`src/rtl/instruction_fetch_if.sv`:
```
// Fetch-stage bus bundle: instruction-memory port, control inputs from
// downstream stages, and the IF/ID pipeline register handed to decode.
//   master : the fetch stage (drives imem_addr and the IF/ID fields)
//   slave  : the surrounding core (memory, hazard/branch logic, decoder)
interface instruction_fetch_if;

  logic [31:0] imem_addr;
  logic [31:0] imem_data;
  logic        stall;
  logic        redirect_valid;
  logic [31:0] redirect_target;
  logic        if_id_valid;
  logic [31:0] if_id_instr;
  logic [31:0] if_id_pc;
  logic        fetch_done;
  logic [31:0] instr_count;

  modport master (
    output imem_addr,
    input  imem_data,
    input  stall,
    input  redirect_valid,
    input  redirect_target,
    output if_id_valid,
    output if_id_instr,
    output if_id_pc,
    output fetch_done,
    output instr_count
  );

  modport slave (
    input  imem_addr,
    output imem_data,
    output stall,
    output redirect_valid,
    output redirect_target,
    input  if_id_valid,
    input  if_id_instr,
    input  if_id_pc,
    input  fetch_done,
    input  instr_count
  );

endinterface

```
`src/rtl/instruction_fetch.sv`:
```
// Program counter and IF/ID pipeline register of the uPower core.
// Presents the word-address PC to instruction memory, captures the
// returned instruction with its PC into IF/ID, and handles stall,
// branch redirect and end-of-program halt.
// Ports:
//   clk      - single clock, rising edge
//   reset_n  - asynchronous active-low reset
//   bus      - instruction_fetch_if.master: imem_addr/imem_data,
//              stall, redirect_valid/redirect_target, if_id_valid,
//              if_id_instr, if_id_pc, fetch_done, instr_count
module instruction_fetch #(
  parameter int unsigned IMEM_DEPTH = 4,
  parameter logic [31:0] RESET_PC   = 32'h0000_0000,
  parameter logic [31:0] NOP_INSTR  = 32'h6000_0000
) (
  input  logic                       clk,
  input  logic                       reset_n,
  instruction_fetch_if.master        bus
);

  localparam int unsigned XLEN = 32;

  // Action taken at the next edge, already resolved by priority.
  typedef enum logic [1:0] {
    ACT_FETCH    = 2'd0,
    ACT_STALL    = 2'd1,
    ACT_HALT     = 2'd2,
    ACT_REDIRECT = 2'd3
  } act_e;

  logic [XLEN-1:0] pc_q,    pc_d;
  logic            valid_q, valid_d;
  logic [XLEN-1:0] instr_q, instr_d;
  logic [XLEN-1:0] ifpc_q,  ifpc_d;
  logic [XLEN-1:0] count_q, count_d;

  logic            fetch_done_c;
  act_e            act_c;

  // PC outside memory means the program has run off its end.
  assign fetch_done_c = (pc_q >= XLEN'(IMEM_DEPTH));

  // Edge action: redirect > stall > halted > normal fetch.
  always_comb begin
    act_c = ACT_FETCH;
    if (bus.redirect_valid) begin
      act_c = ACT_REDIRECT;
    end else if (bus.stall) begin
      act_c = ACT_STALL;
    end else if (fetch_done_c) begin
      act_c = ACT_HALT;
    end
  end

  // Next-state for PC, IF/ID and delivered-instruction counter.
  always_comb begin
    pc_d    = pc_q;
    valid_d = valid_q;
    instr_d = instr_q;
    ifpc_d  = ifpc_q;
    count_d = count_q;

    case (act_c)
      ACT_REDIRECT: begin
        // Target is an absolute word index computed by the resolving stage.
        pc_d    = bus.redirect_target;
        valid_d = 1'b0;
        instr_d = NOP_INSTR;
        ifpc_d  = '0;
      end
      ACT_STALL: begin
        // Everything holds.
      end
      ACT_HALT: begin
        valid_d = 1'b0;
        instr_d = NOP_INSTR;
        ifpc_d  = '0;
      end
      default: begin
        valid_d = 1'b1;
        instr_d = bus.imem_data;
        ifpc_d  = pc_q;
        pc_d    = pc_q + XLEN'(1);
        count_d = count_q + XLEN'(1);
      end
    endcase
  end

  // State registers.
  always_ff @(posedge clk or negedge reset_n) begin
    if (!reset_n) begin
      pc_q    <= RESET_PC;
      valid_q <= 1'b0;
      instr_q <= NOP_INSTR;
      ifpc_q  <= '0;
      count_q <= '0;
    end else begin
      pc_q    <= pc_d;
      valid_q <= valid_d;
      instr_q <= instr_d;
      ifpc_q  <= ifpc_d;
      count_q <= count_d;
    end
  end

  assign bus.imem_addr   = pc_q;
  assign bus.fetch_done  = fetch_done_c;
  assign bus.if_id_valid = valid_q;
  assign bus.if_id_instr = instr_q;
  assign bus.if_id_pc    = ifpc_q;
  assign bus.instr_count = count_q;

endmodule

```
`src/flat_wrapper.sv`:
```
// flat-port wrapper written by rule: the top's interface ports become plain ports
module instruction_fetch_flat 
#(
  parameter int unsigned IMEM_DEPTH = 4,
  parameter logic [31:0] RESET_PC   = 32'h0000_0000,
  parameter logic [31:0] NOP_INSTR  = 32'h6000_0000
)
  (clk, reset_n, bus_imem_addr, bus_imem_data, bus_stall, bus_redirect_valid, bus_redirect_target, bus_if_id_valid, bus_if_id_instr, bus_if_id_pc, bus_fetch_done, bus_instr_count);
  instruction_fetch_if bus_i ();
  input  logic clk;
  input  logic reset_n;
  output wire logic [$bits(bus_i.imem_addr)-1:0] bus_imem_addr;
  input wire logic [$bits(bus_i.imem_data)-1:0] bus_imem_data;
  input wire logic [$bits(bus_i.stall)-1:0] bus_stall;
  input wire logic [$bits(bus_i.redirect_valid)-1:0] bus_redirect_valid;
  input wire logic [$bits(bus_i.redirect_target)-1:0] bus_redirect_target;
  output wire logic [$bits(bus_i.if_id_valid)-1:0] bus_if_id_valid;
  output wire logic [$bits(bus_i.if_id_instr)-1:0] bus_if_id_instr;
  output wire logic [$bits(bus_i.if_id_pc)-1:0] bus_if_id_pc;
  output wire logic [$bits(bus_i.fetch_done)-1:0] bus_fetch_done;
  output wire logic [$bits(bus_i.instr_count)-1:0] bus_instr_count;
  assign bus_imem_addr = bus_i.imem_addr;
  assign bus_i.imem_data = bus_imem_data;
  assign bus_i.stall = bus_stall;
  assign bus_i.redirect_valid = bus_redirect_valid;
  assign bus_i.redirect_target = bus_redirect_target;
  assign bus_if_id_valid = bus_i.if_id_valid;
  assign bus_if_id_instr = bus_i.if_id_instr;
  assign bus_if_id_pc = bus_i.if_id_pc;
  assign bus_fetch_done = bus_i.fetch_done;
  assign bus_instr_count = bus_i.instr_count;
  instruction_fetch #(.IMEM_DEPTH(IMEM_DEPTH), .RESET_PC(RESET_PC), .NOP_INSTR(NOP_INSTR)) u_core (.clk(clk), .reset_n(reset_n), .bus(bus_i));
endmodule
```
`config.mk`:
```
export PLATFORM = ihp-sg13g2
export DESIGN_NAME = instruction_fetch_flat
export DESIGN_NICKNAME = d
export VERILOG_FILES = /design/src/rtl/instruction_fetch_if.sv /design/src/rtl/instruction_fetch.sv /design/src/flat_wrapper.sv
export SDC_FILE = /design/constraint.sdc
export NUM_CORES = 1
export LEC_CHECK = 0
export ABC_AREA = 0
export BUFFER_PORTS_ARGS = -buffer_cell sg13g2_buf_2
export CELL_PAD_IN_SITES_DETAIL_PLACEMENT = 1
export CELL_PAD_IN_SITES_GLOBAL_PLACEMENT = 2
export CORE_UTILIZATION = 34
export DETAILED_ROUTE_END_ITERATION = 12
export GPL_ROUTABILITY_DRIVEN = 0
export MAX_ROUTING_LAYER = Metal4
export PLACE_DENSITY = 0.89
export SLEW_MARGIN = 20
export SYNTH_ARGS = -nofsm -noshare
export SYNTH_HDL_FRONTEND = slang
export SYNTH_SLANG_ARGS = --single-unit
```
`constraint.sdc`:
```
create_clock -name clk -period 1.8 [get_ports clk]
set_clock_uncertainty 0.1 [all_clocks]
set_input_delay 0.18 -clock clk [delete_from_list [all_inputs] [get_ports clk]]
set_output_delay 0.18 -clock clk [all_outputs]
set_load 0.05 [all_outputs]
```
**Word level (Yosys, flattened, before mapping)**

Index checks and enable logic that the tools add are counted.

- Output and inout bits: 130
- Bits in registers: 129
- Input port bits: 68

- Reduce and logical (&&, ||, !) cells: 3
- Muxes and demuxes: 7
- $add $sub $neg: 2
- $lt $le $gt $ge: 1
- Equality and inequality tests: 3

Operators by type and width:

| kind | count |
|---|---|
| $pmux W32 S2 | 3 |
| $add A32 B1 Y32 const B | 2 |
| $ge A32 B3 Y1 const B | 1 |
| $mux W2 | 3 |
| $eq A2 B2 Y1 const B | 2 |
| $reduce_or A2 Y1 | 2 |
| $reduce_or A3 Y1 | 1 |
| $eq A2 B1 Y1 const B | 1 |
| $pmux W1 S2 | 1 |

**Logic depth before layout (Yosys ltp)**

Gate-level depths: netlist (run 1).

- Depth in word-level cells: 7
- Depth in mapped cells: 8

**Worst setup path after synthesis (run 1)**

Ideal clock, no wire load.

- Path kind: register to register
- Start: register u_core.pc_q[10], in the netlist u_core.bus.imem_addr[10]
- End: register u_core.count_q[15], in the netlist u_core.bus.instr_count[15]
- Library setup time: 0.130 ns
- Setup slack: 0.257 ns
- Arrival time: 1.313 ns
- Clock period less this slack: 1.543 ns
- Path buffers: 2
- Data required time: 1.570 ns
- Cell stages (with the launch flop): 8
- Path through: dfrbpq_1 nor4_2 nand4_1 buf_4 nor4_2 buf_8 nand4_1 xnor2_1

- Cells in the longest elaborated chain, start to end: 6
- Elaborated cells between the ends (all ways): 8
- Those cells by class: order compare: 1; eq/ne: 3; mux: 3; reduce/logical: 1

RTL lines:

| item | RTL line | source |
|---|---|---|
| start, declared | instruction_fetch.sv:31 | `logic [XLEN-1:0] pc_q, pc_d;` |
| start signal, assigned | instruction_fetch.sv:98 | `pc_q <= pc_d;` |
| $ge A32 B3 Y1 * | instruction_fetch.sv:41 | `assign fetch_done_c = (pc_q >= XLEN'(IMEM_DEPTH));` |
| $mux W2 * | instruction_fetch.sv:50 | `end else if (fetch_done_c) begin` |
| $mux W2 * | instruction_fetch.sv:48 | `end else if (bus.stall) begin` |
| $mux W2 * | instruction_fetch.sv:46 | `if (bus.redirect_valid) begin` |
| $eq A2 B2 Y1 / $eq A2 B1 Y1 (equally long branches) | instruction_fetch.sv:63 | `case (act_c)` |
| $reduce_or A3 Y1 (no line) * | -- |  |
| end signal, assigned | instruction_fetch.sv:102 | `count_q <= count_d;` |
| end, declared | instruction_fetch.sv:35 | `logic [XLEN-1:0] count_q, count_d;` |

Every way passes the cells marked *; elsewhere a longest branch is shown, timed or not.
A chain may end at the register's enable or synchronous reset.

**Worst setup path after layout (run 1)**

- Start: register u_core.pc_q[11], in the netlist u_core.bus.imem_addr[11]
- End: output bus_fetch_done

- Cells in the longest elaborated chain, start to end: 1

RTL lines:

| item | RTL line | source |
|---|---|---|
| $ge A32 B3 Y1 | instruction_fetch.sv:41 |  |
| end, declared | flat_wrapper.sv:20 | `output wire logic [$bits(bus_i.fetch_done)-1:0] bus_fetch_done;` |

Every way passes these cells.

==> results.sh, run 1 <==
export IMPL_drv_fanout=1
export IMPL_ant_nets=0
export IMPL_taps=0
export IMPL_area_delta_synth_final_pct=49.6
export IMPL_required_ns=1.52
export IMPL_grt_overflow_total=0
export IMPL_finalPower_uw=8170
export IMPL_critPathSlowestCell="dfrbpq_1"
export IMPL_p_clk_share_pct=45.1
export IMPL_coreArea_um2=26800
export IMPL_row_count=43
export IMPL_clk_latency_ns=0.36
export IMPL_final_max_slew_viol_count=0
export IMPL_cts_tree="built"
export IMPL_hpwl_um=17300
export IMPL_drt_wirelength_per_cell_um=33.6
export IMPL_syn_area_per_cell_um2=23.6
export IMPL_outcome="finished with violations"
export IMPL_p_switching_uw=1370
export IMPL_synth_fp_nets=463
export IMPL_cts_made_buffers=49
export IMPL_grt_pass1_wl_um=37200
export IMPL_clockBufferDepth=3
export IMPL_max_cap_viol_count=0
export IMPL_nets=813
export IMPL_synth_area_leaders="dfrbpq_1 68%, mux2_1 5.7%, xnor2_1 4.2%"
export IMPL_antenna_found_initial=0
export IMPL_p_comb_share_pct=6.0
export IMPL_endpoint_kind="primary output"
export IMPL_fin_setup_tns_ns=0
export IMPL_drtIter0Drc=204
export IMPL_die_height_um=200
export IMPL_synth_most_common_cell="dfrbpq_1"
export IMPL_fillers=1665
export IMPL_syn_area_um2=9310
export IMPL_drc_errors=0
export IMPL_dpl_instance_area_um2=11300
export IMPL_final_area_um2=13900
export IMPL_drive_gt1_share_pct=36.0
export IMPL_root_buffer="buf_8"
export IMPL_numPortBuffers=197
export IMPL_io_pins=198
export IMPL_regArea_um2=6320
export IMPL_internal_power_uw=6800
export IMPL_drt_wl_total_um=25000
export IMPL_dieArea_um2=40200
export IMPL_cp_arrival_ns=1.39
export IMPL_slowest_delay_ns=0.21
export IMPL_vias_per_cell=5.87
export IMPL_synth_cells=395
export IMPL_clkSlewWorstSetupHoldPaths_ns=0.02
export IMPL_yosys_area_top_type_share_pct=67.9
export IMPL_path_max_fanout=7
export IMPL_seq_power_share_pct=49.0
export IMPL_drtPass1Iterations=4
export IMPL_cpLargestDelayFamily="simple AND/OR/NAND/NOR gates"
export IMPL_max_freq_mhz=598
export IMPL_max_slew_margin_pct=85.2
export IMPL_crit_buf_inv=2
export IMPL_ys_top_cells_by_count="129 x dfrbpq_1, 40 x inv_1, 36 x and2_1"
export IMPL_synth_area_leader_cell="dfrbpq_1"
export IMPL_start_util_pct=34.7
export IMPL_min_path_type="in -> reg"
export IMPL_failed_checks="max-fanout violations"
export IMPL_vias=4364
export IMPL_synth_warnings=1
export IMPL_cts_num_sinks=129
export IMPL_multi_input_area_um2=2580
export IMPL_finalCritPeriodShare_pct=93.0
export IMPL_p_leak_uw=0.864
export IMPL_htree_num_levels=5
export IMPL_setup_viol=0
export IMPL_ys_seq_area_share_pct=67.9
export IMPL_synth_main_ff_cell="dfrbpq_1"
export IMPL_path_cells="nor4_2, nand4_1, buf_1, or2_2, buf_2"
export IMPL_grt_pass1_vias=4745
export IMPL_switching_share_pct=16.8
export IMPL_diodes=0
export IMPL_grt_util_all_layers_pct=11.5
export IMPL_worst_pin_slew_ns=0.371
export IMPL_ir_worst_vdd_mv=7.42
export IMPL_p_per_area_nw_per_um2=587
export IMPL_cp_start_kind="flop"
export IMPL_grt_max_degree=17
export IMPL_finalHoldViolations=0
export IMPL_critPathKind="reg -> out"
export IMPL_die_w_um=200
export IMPL_yosysUniqueCellTypes=28
export IMPL_period_needed_ns=1.67
export IMPL_synth_seq_cells=129
==> flip-flops by register name, indices dropped and copies added (netlist names) <==
signal                  flops
u_core.bus.if_id_valid      1
u_core.bus.if_id_instr     32
u_core.bus.imem_addr       32
u_core.bus.if_id_pc        32
u_core.bus.instr_count     32
==> power by group through the flow <==
| stage | clock (uW) | sequential [uW] | combinational, uW |
|---|---|---|---|
| final | 3680 | 4000 | 488 |
| after global routing | 3880 | 4010 | 513 |
| after CTS | 3740 | 4000 | 481 |
| after detailed placement | 0 | 4030 | 392 |
| after global placement | 0 | 4020 | 388 |
| after floorplan | 0 | 4150 | 76.9 |
==> routing by layer <==
layer   wire length [um]  GRT usage, %  part of all wire (%)  vias up
Metal1                 -             -                     -     2180
Metal2             14500          21.9                    58     2132
Metal3             10200          12.3                    41       52
Metal4               304             0                   1.2        0
Metal5                 0             -                     0        -
==> final timing paths <==
| check | start | endpoint | slack (ns) | cells after the start |
|---|---|---|---|---|
| max | u_core.bus.imem_addr[11] | bus_fetch_done | 0.13 | 5 |
| min | bus_stall | u_core.bus.imem_addr[0] | 0.01 | 4 |
| max reg2reg | u_core.bus.imem_addr[11] | u_core.bus.instr_count[8] | 0.14 | 7 |
| min reg2reg | u_core.bus.if_id_pc[23] | u_core.bus.if_id_pc[23] | 0.17 | 1 |
| max in group asynchronous | reset_n | u_core.bus.if_id_pc[6] | 0.69 | 5 |
| min in group asynchronous | reset_n | u_core.bus.imem_addr[23] | 0.31 | 2 |
==> cell usage in the layout (no fill, tap or decap) <==
master,n
buf_2,204
nand3_1,12
nand4_1,16
nor2_1,1
or4_2,1
and2_1,36
buf_16,16
nor3_1,3
and4_2,1
o21ai_1,2
mux2_2,1
inv_1,41
or2_2,2
xor2_1,7
nand2_1,9
dlygate4sd3_1,65
buf_8,35
or2_1,1
and3_1,5
a22oi_1,34
xnor2_1,27
nor2b_1,1
a21o_1,2
buf_1,47
mux2_1,29
nor4_1,6
and4_1,3
nor4_2,8
dfrbpq_1,129
==> area by class of cell <==
cell class | instances | share of cell area, %
multi-input cells | 207 | 18.5
flip-flops and latches | 129 | 45.4
clock buffers | 49 | 10.8
inverters | 40 | 1.56
clock inverters | 1 | 0.0391
repair buffers | 318 | 23.7
==> cell families after synthesis <==
family                 share of synthesized area, %
AO/OA/AOI/OAI                                  4.43
XOR/XNOR                                       5.30
buffers and inverters                          4.37
flip-flops                                     67.9
multiplexers                                   5.87
AND/OR/NAND/NOR                                12.1
==> worst min-delay path, stage by stage <==
cell     delay [ns]
buf_2          0.07
nor3_1         0.05
xnor2_1        0.09
o21ai_1        0.05
==> repair_timing <==
item                       4_1_cts  5_1_grt
hold endpoints to repair        65        0
gates resized for setup          0        2
hold buffers                    65        0
setup buffers                    0        3
setup endpoints to repair        0       17
==> stage by stage <==
step	setup slack, ns	cells	hold slack [ns]	util (%)
after CTS	0.0889	741	0.0101	51.8
after global placement	0.158	626	0.164	42.2
after detailed placement	0.136	626	0.164	42.2
final	0.126	744	0.0148	51.9
after floorplan	0.257	395	0.177	-
after global routing	-0.00210	744	0.0236	51.9
No activity file was read; power rests on OpenSTA's default activity.
==> run 2: changes to the inputs <==
- CTS_BUF_LIST: default -> sg13g2_buf_16
==> run 2 against run 1 <==
Compared with the run above: the run still ends with max-fanout violations unresolved; global-route usage hardly changed; register-to-register slack about the same; via count fell by 1.9%; cell area is 4.7% higher; non-clock buffer count fell by 4.
==> results.sh, run 2 (synthesis gave the netlist of run 1 again) <==
export IMPL_setup_viol=0
export IMPL_place_ws_ns=0.136
export IMPL_rsz0062_at_grt="no"
export IMPL_cts_tree="built"
export IMPL_ant_nets=0
export IMPL_final_common_cell="buf_2"
export IMPL_worst_pin_slew_ns=0.388
export IMPL_clkSlewWorstSetupHoldPaths_ns=0.02
export IMPL_coreArea_um2=26800
export IMPL_drtIter0Drc=145
export IMPL_clockBufferDepth=3
export IMPL_vias_per_cell=5.79
export IMPL_worst_slack_ns=0.147
export IMPL_vias=4282
export IMPL_cp_start_kind="flop"
export IMPL_drt_wl_total_um=25100
export IMPL_grt_pass1_wl_um=37200
export IMPL_slowest_delay_ns=0.21
export IMPL_final_max_slew_viol_count=0
export IMPL_p_leak_uw=0.847
export IMPL_max_freq_mhz=605
export IMPL_hpwl_um=17300
export IMPL_drv_fanout=1
export IMPL_outcome="finished with violations"
export IMPL_io_pins=198
export IMPL_diodes=0
export IMPL_dieArea_um2=40200
export IMPL_drive_gt1_share_pct=36.5
export IMPL_drc_errors=0
export IMPL_finalHoldViolations=0
export IMPL_critPathSlowestCell="dfrbpq_1"
export IMPL_htree_num_levels=5
export IMPL_grt_util_all_layers_pct=11.5
export IMPL_grt_pass1_vias=4725
export IMPL_ir_worst_vdd_mv=9.81
export IMPL_path_cells="nor4_2, nand4_1, buf_2, nor4_2, buf_1, nand4_1, xnor2_1"
export IMPL_nets=809
export IMPL_p_per_area_nw_per_um2=666
export IMPL_final_cell_mix="205 x buf_2, 129 x dfrbpq_1, 60 x dlygate4sd3_1"
export IMPL_cts_made_buffers=49
export IMPL_endpoint_kind="flop"
export IMPL_numPortBuffers=197
export IMPL_die_height_um=200
export IMPL_grt_max_degree=17
export IMPL_row_count=43
export IMPL_root_buffer="buf_16"
export IMPL_die_w_um=200
export IMPL_critPathKind="reg -> reg"
export IMPL_taps=0
export IMPL_area_delta_synth_final_pct=56.7
export IMPL_drtPass1Iterations=4
export IMPL_path_max_fanout=7
export IMPL_max_slew_margin_pct=84.5
export IMPL_min_path_type="in -> async"
export IMPL_finalCritPeriodShare_pct=91.8
export IMPL_clk_latency_ns=0.28
export IMPL_start_util_pct=34.7
export IMPL_drt_wirelength_per_cell_um=33.9
export IMPL_period_needed_ns=1.65
export IMPL_grt_overflow_total=0
export IMPL_cp_arrival_ns=1.71
export IMPL_required_ns=1.86
export IMPL_cts_num_sinks=129
export IMPL_antenna_found_initial=0
export IMPL_max_cap_viol_count=0
export IMPL_fin_setup_tns_ns=0
export IMPL_failed_checks="max-fanout violations"
## run 2: what timing repair did
item	in CTS	in global routing
gates resized for setup	0	5
hold buffers	59	1
hold endpoints to repair	59	1
setup endpoints to repair	0	33
setup buffers	0	4
## run 2: path summary, 6_finish.rpt
kind	start	to	slack [ns]	cells after the start
worst max-delay path	u_core.bus.imem_addr[11]	u_core.bus.instr_count[20]	0.15	7
max in group asynchronous	reset_n	u_core.bus.if_id_pc[24]	0.99	4
worst min-delay path	reset_n	u_core.bus.imem_addr[23]	0.02	1
worst max register to register	u_core.bus.imem_addr[11]	u_core.bus.instr_count[20]	0.15	7
worst min register to register	u_core.bus.if_id_pc[23]	u_core.bus.if_id_pc[23]	0.17	1
min in group clk	bus_redirect_target[26]	u_core.bus.imem_addr[26]	0.02	2
## run 2: where the power goes
| part | internal, uW | total (uW) | switching, uW |
|---|---|---|---|
| Clock | 3940 | 5220 | 1280 |
| Sequential | 3960 | 4010 | 52.5 |
| Combinational | 209 | 480 | 271 |
| Total | 8100 | 9710 | 1610 |
## run 2: critical path: cells and delay by family (launching register included)
family | cells | cell delay [ns]
xor gates and xnor gates | 1 | 0.12
buffers and inverters | 2 | 0.34
and+or+nand+nor | 4 | 0.77
DFF | 1 | 0.21
## run 2: layout make-up
cell class,count,area (um2)
repair buffers,314,3240
fillers,1599,12300
clock buffers,49,2220
clock inverters,1,5.44
flip-flops and latches,129,6320
multi-input cells,207,2580
inverters,40,218
## run 2: routing by layer
layer / track usage, % / share of wire [%] / routed length [um] / up-vias
Metal5: - / 0 / 0 / -
Metal3: 12.0 / 41 / 10200 / 40
Metal2: 22.2 / 58 / 14600 / 2074
Metal4: 0.0888 / 1.3 / 318 / 0
Metal1: - / - / - / 2168
## run 2: stage by stage
stage | util, % | hold WS, ns | instances | instance area [um2] | power (uW)
2_1_floorplan | - | 0.177 | 395 | 9310 | 4220
3_3_place_gp | 42.2 | 0.164 | 626 | 11300 | 4410
3_5_place_dp | 42.2 | 0.164 | 626 | 11300 | 4420
4_1_cts | 54.1 | 0.000471 | 735 | 14500 | 9750
5_1_grt | 54.3 | 0.00802 | 740 | 14600 | 9930
6_report | 54.3 | 0.0217 | 740 | 14600 | 9710
==> run 3: changes to the inputs <==
- BUFFER_PORTS_ARGS: -buffer_cell sg13g2_buf_2 -> -buffer_cell sg13g2_buf_4
==> run 3 against run 2 <==
Compared with the run above: the run still ends with max-fanout violations unresolved; maximum frequency up 1.3%; global-route usage up 0.77 points; non-clock buffer count down 5; largest cell class unchanged.
==> results.sh, run 3 (synthesis gave the netlist of run 1 again) <==
export IMPL_p_per_area_nw_per_um2=630
export IMPL_cts_made_buffers=49
export IMPL_start_util_pct=34.7
export IMPL_holdPathStages=3
export IMPL_grt_overflow_total=0
export IMPL_wl_metal3_um=10300
export IMPL_final_max_slew_viol_count=0
export IMPL_area_delta_synth_final_pct=67.2
export IMPL_clk_latency_ns=0.29
export IMPL_drv_fanout=1
export IMPL_drc_errors=0
export IMPL_critPathKind="reg -> reg"
export IMPL_regArea_um2=6320
export IMPL_required_ns=1.86
export IMPL_failed_checks="max-fanout violations"
export IMPL_clkSlewWorstSetupHoldPaths_ns=0.02
export IMPL_numPortBuffers=197
export IMPL_critPathCapture="u_core.bus.instr_count[13]"
export IMPL_drtIter0Drc=163
export IMPL_finalHoldViolations=0
export IMPL_clockBufferDepth=3
export IMPL_period_needed_ns=1.63
export IMPL_grt_util_all_layers_pct=12.3
export IMPL_taps=0
export IMPL_dp_cells=628
export IMPL_p_leak_uw=0.812
export IMPL_rr_startpoint="u_core.bus.imem_addr[6]"
export IMPL_path_max_fanout=8
export IMPL_route_metal4_wl_um=495
export IMPL_fin_setup_tns_ns=0
export IMPL_drt_wl_total_um=26500
export IMPL_min_path_type="in -> reg"
export IMPL_io_pins=198
export IMPL_cp_start_kind="flop"
export IMPL_final_cell_mix="198 x buf_4, 129 x dfrbpq_1, 57 x dlygate4sd3_1"
export IMPL_fin_cells=735
export IMPL_diodes=0
export IMPL_ir_worst_vdd_mv=5.98
export IMPL_r2r_end="u_core.bus.instr_count[13]"
export IMPL_grt_pass1_vias=4767
export IMPL_drtPass1Iterations=4
export IMPL_cts_tree="built"
export IMPL_vias_per_cell=5.85
export IMPL_worst_pin_slew_ns=0.264
export IMPL_die_w_um=200
export IMPL_nets=804
export IMPL_reg2regPathDepth=7
export IMPL_endpoint_kind="flop"
export IMPL_dieArea_um2=40200
export IMPL_finalPower_uw=9800
export IMPL_final_common_cell="buf_4"
export IMPL_vias=4300
export IMPL_root_buffer="buf_16"
export IMPL_multi_input_area_um2=2580
export IMPL_max_cap_viol_count=0
export IMPL_max_freq_mhz=613
export IMPL_fillers=1541
export IMPL_hpwl_um=18400
export IMPL_outcome="finished with violations"
export IMPL_cp_startpoint="u_core.bus.imem_addr[6]"
export IMPL_grt_pass1_wl_um=39000
export IMPL_whs_ns=0.0135
export IMPL_coreArea_um2=26800
export IMPL_grt_max_degree=17
export IMPL_drt_wirelength_per_cell_um=36.0
export IMPL_htree_num_levels=5
export IMPL_ant_nets=0
export IMPL_rsz0062_at_grt="no"
export IMPL_antenna_found_initial=0
export IMPL_finalCritPeriodShare_pct=90.7
export IMPL_r2r_slack_ns=0.17
export IMPL_wl_metal2_um=15800
export IMPL_cp_arrival_ns=1.69
export IMPL_die_height_um=200
export IMPL_cts_num_sinks=129
export IMPL_max_slew_margin_pct=89.5
export IMPL_row_count=43
export IMPL_setup_viol=0
export IMPL_drive_gt1_share_pct=36.5
==> run 3: worst min path at each step <==
| stage | startpoint | to | slack, ns |
|---|---|---|---|
| floorplan | reset_n | u_core.bus.if_id_instr[0] | 0.18 |
| global placement | u_core.bus.if_id_pc[27] | u_core.bus.if_id_pc[27] | 0.17 |
| detailed placement | u_core.bus.if_id_pc[6] | u_core.bus.if_id_pc[6] | 0.17 |
| CTS | bus_imem_data[18] | u_core.bus.if_id_instr[18] | 0.001 |
| global route | bus_imem_data[21] | u_core.bus.if_id_instr[21] | 0.0004 |
| finish | bus_imem_data[21] | u_core.bus.if_id_instr[21] | 0.01 |
==> run 3: layout make-up <==
class / instances / share of cell area [%]
inverter: 40 / 1.40
clock inverter: 1 / 0.0350
clock buffer: 49 / 14.3
sequential: 129 / 40.6
timing repair buffer: 309 / 27.1
multi-input combinational: 207 / 16.6
==> run 3: repair_timing <==
item                                   in CTS  in global routing
hold buffers                               50                  7
endpoints found under the hold margin      50                  7
setup buffers                               0                  0
setup endpoints to repair                   0                  1
resized for setup                           0                  1
==> run 3: critical path: stages, from the launching register on <==
cell      delay, ns
dfrbpq_1       0.19
nor4_2         0.19
nand4_1        0.16
buf_1          0.17
nor4_2         0.20
buf_1          0.21
nand4_1        0.17
xnor2_1        0.13
==> run 3: metal layers <==
metal,GRT usage (%),up-vias,part of all wire [%]
Metal5,-,-,0
Metal2,24.4,2076,59
Metal3,12.1,73,39
Metal1,-,2151,-
Metal4,0.277,0,1.9
==> run 3: where the power goes <==
part / switching (uW) / internal (uW)
sequential: 54.6 / 3950
combinational: 276 / 270
clock: 1310 / 3940
==> run 3: through the flow <==
step	setup slack, ns	util [%]	cell area, um2
floorplan	0.257	-	9310
global placement	0.165	46.2	12400
detailed placement	0.127	46.2	12400
CTS	0.141	57.5	15400
global route	0.0385	58.0	15600
finish	0.168	58.0	15600
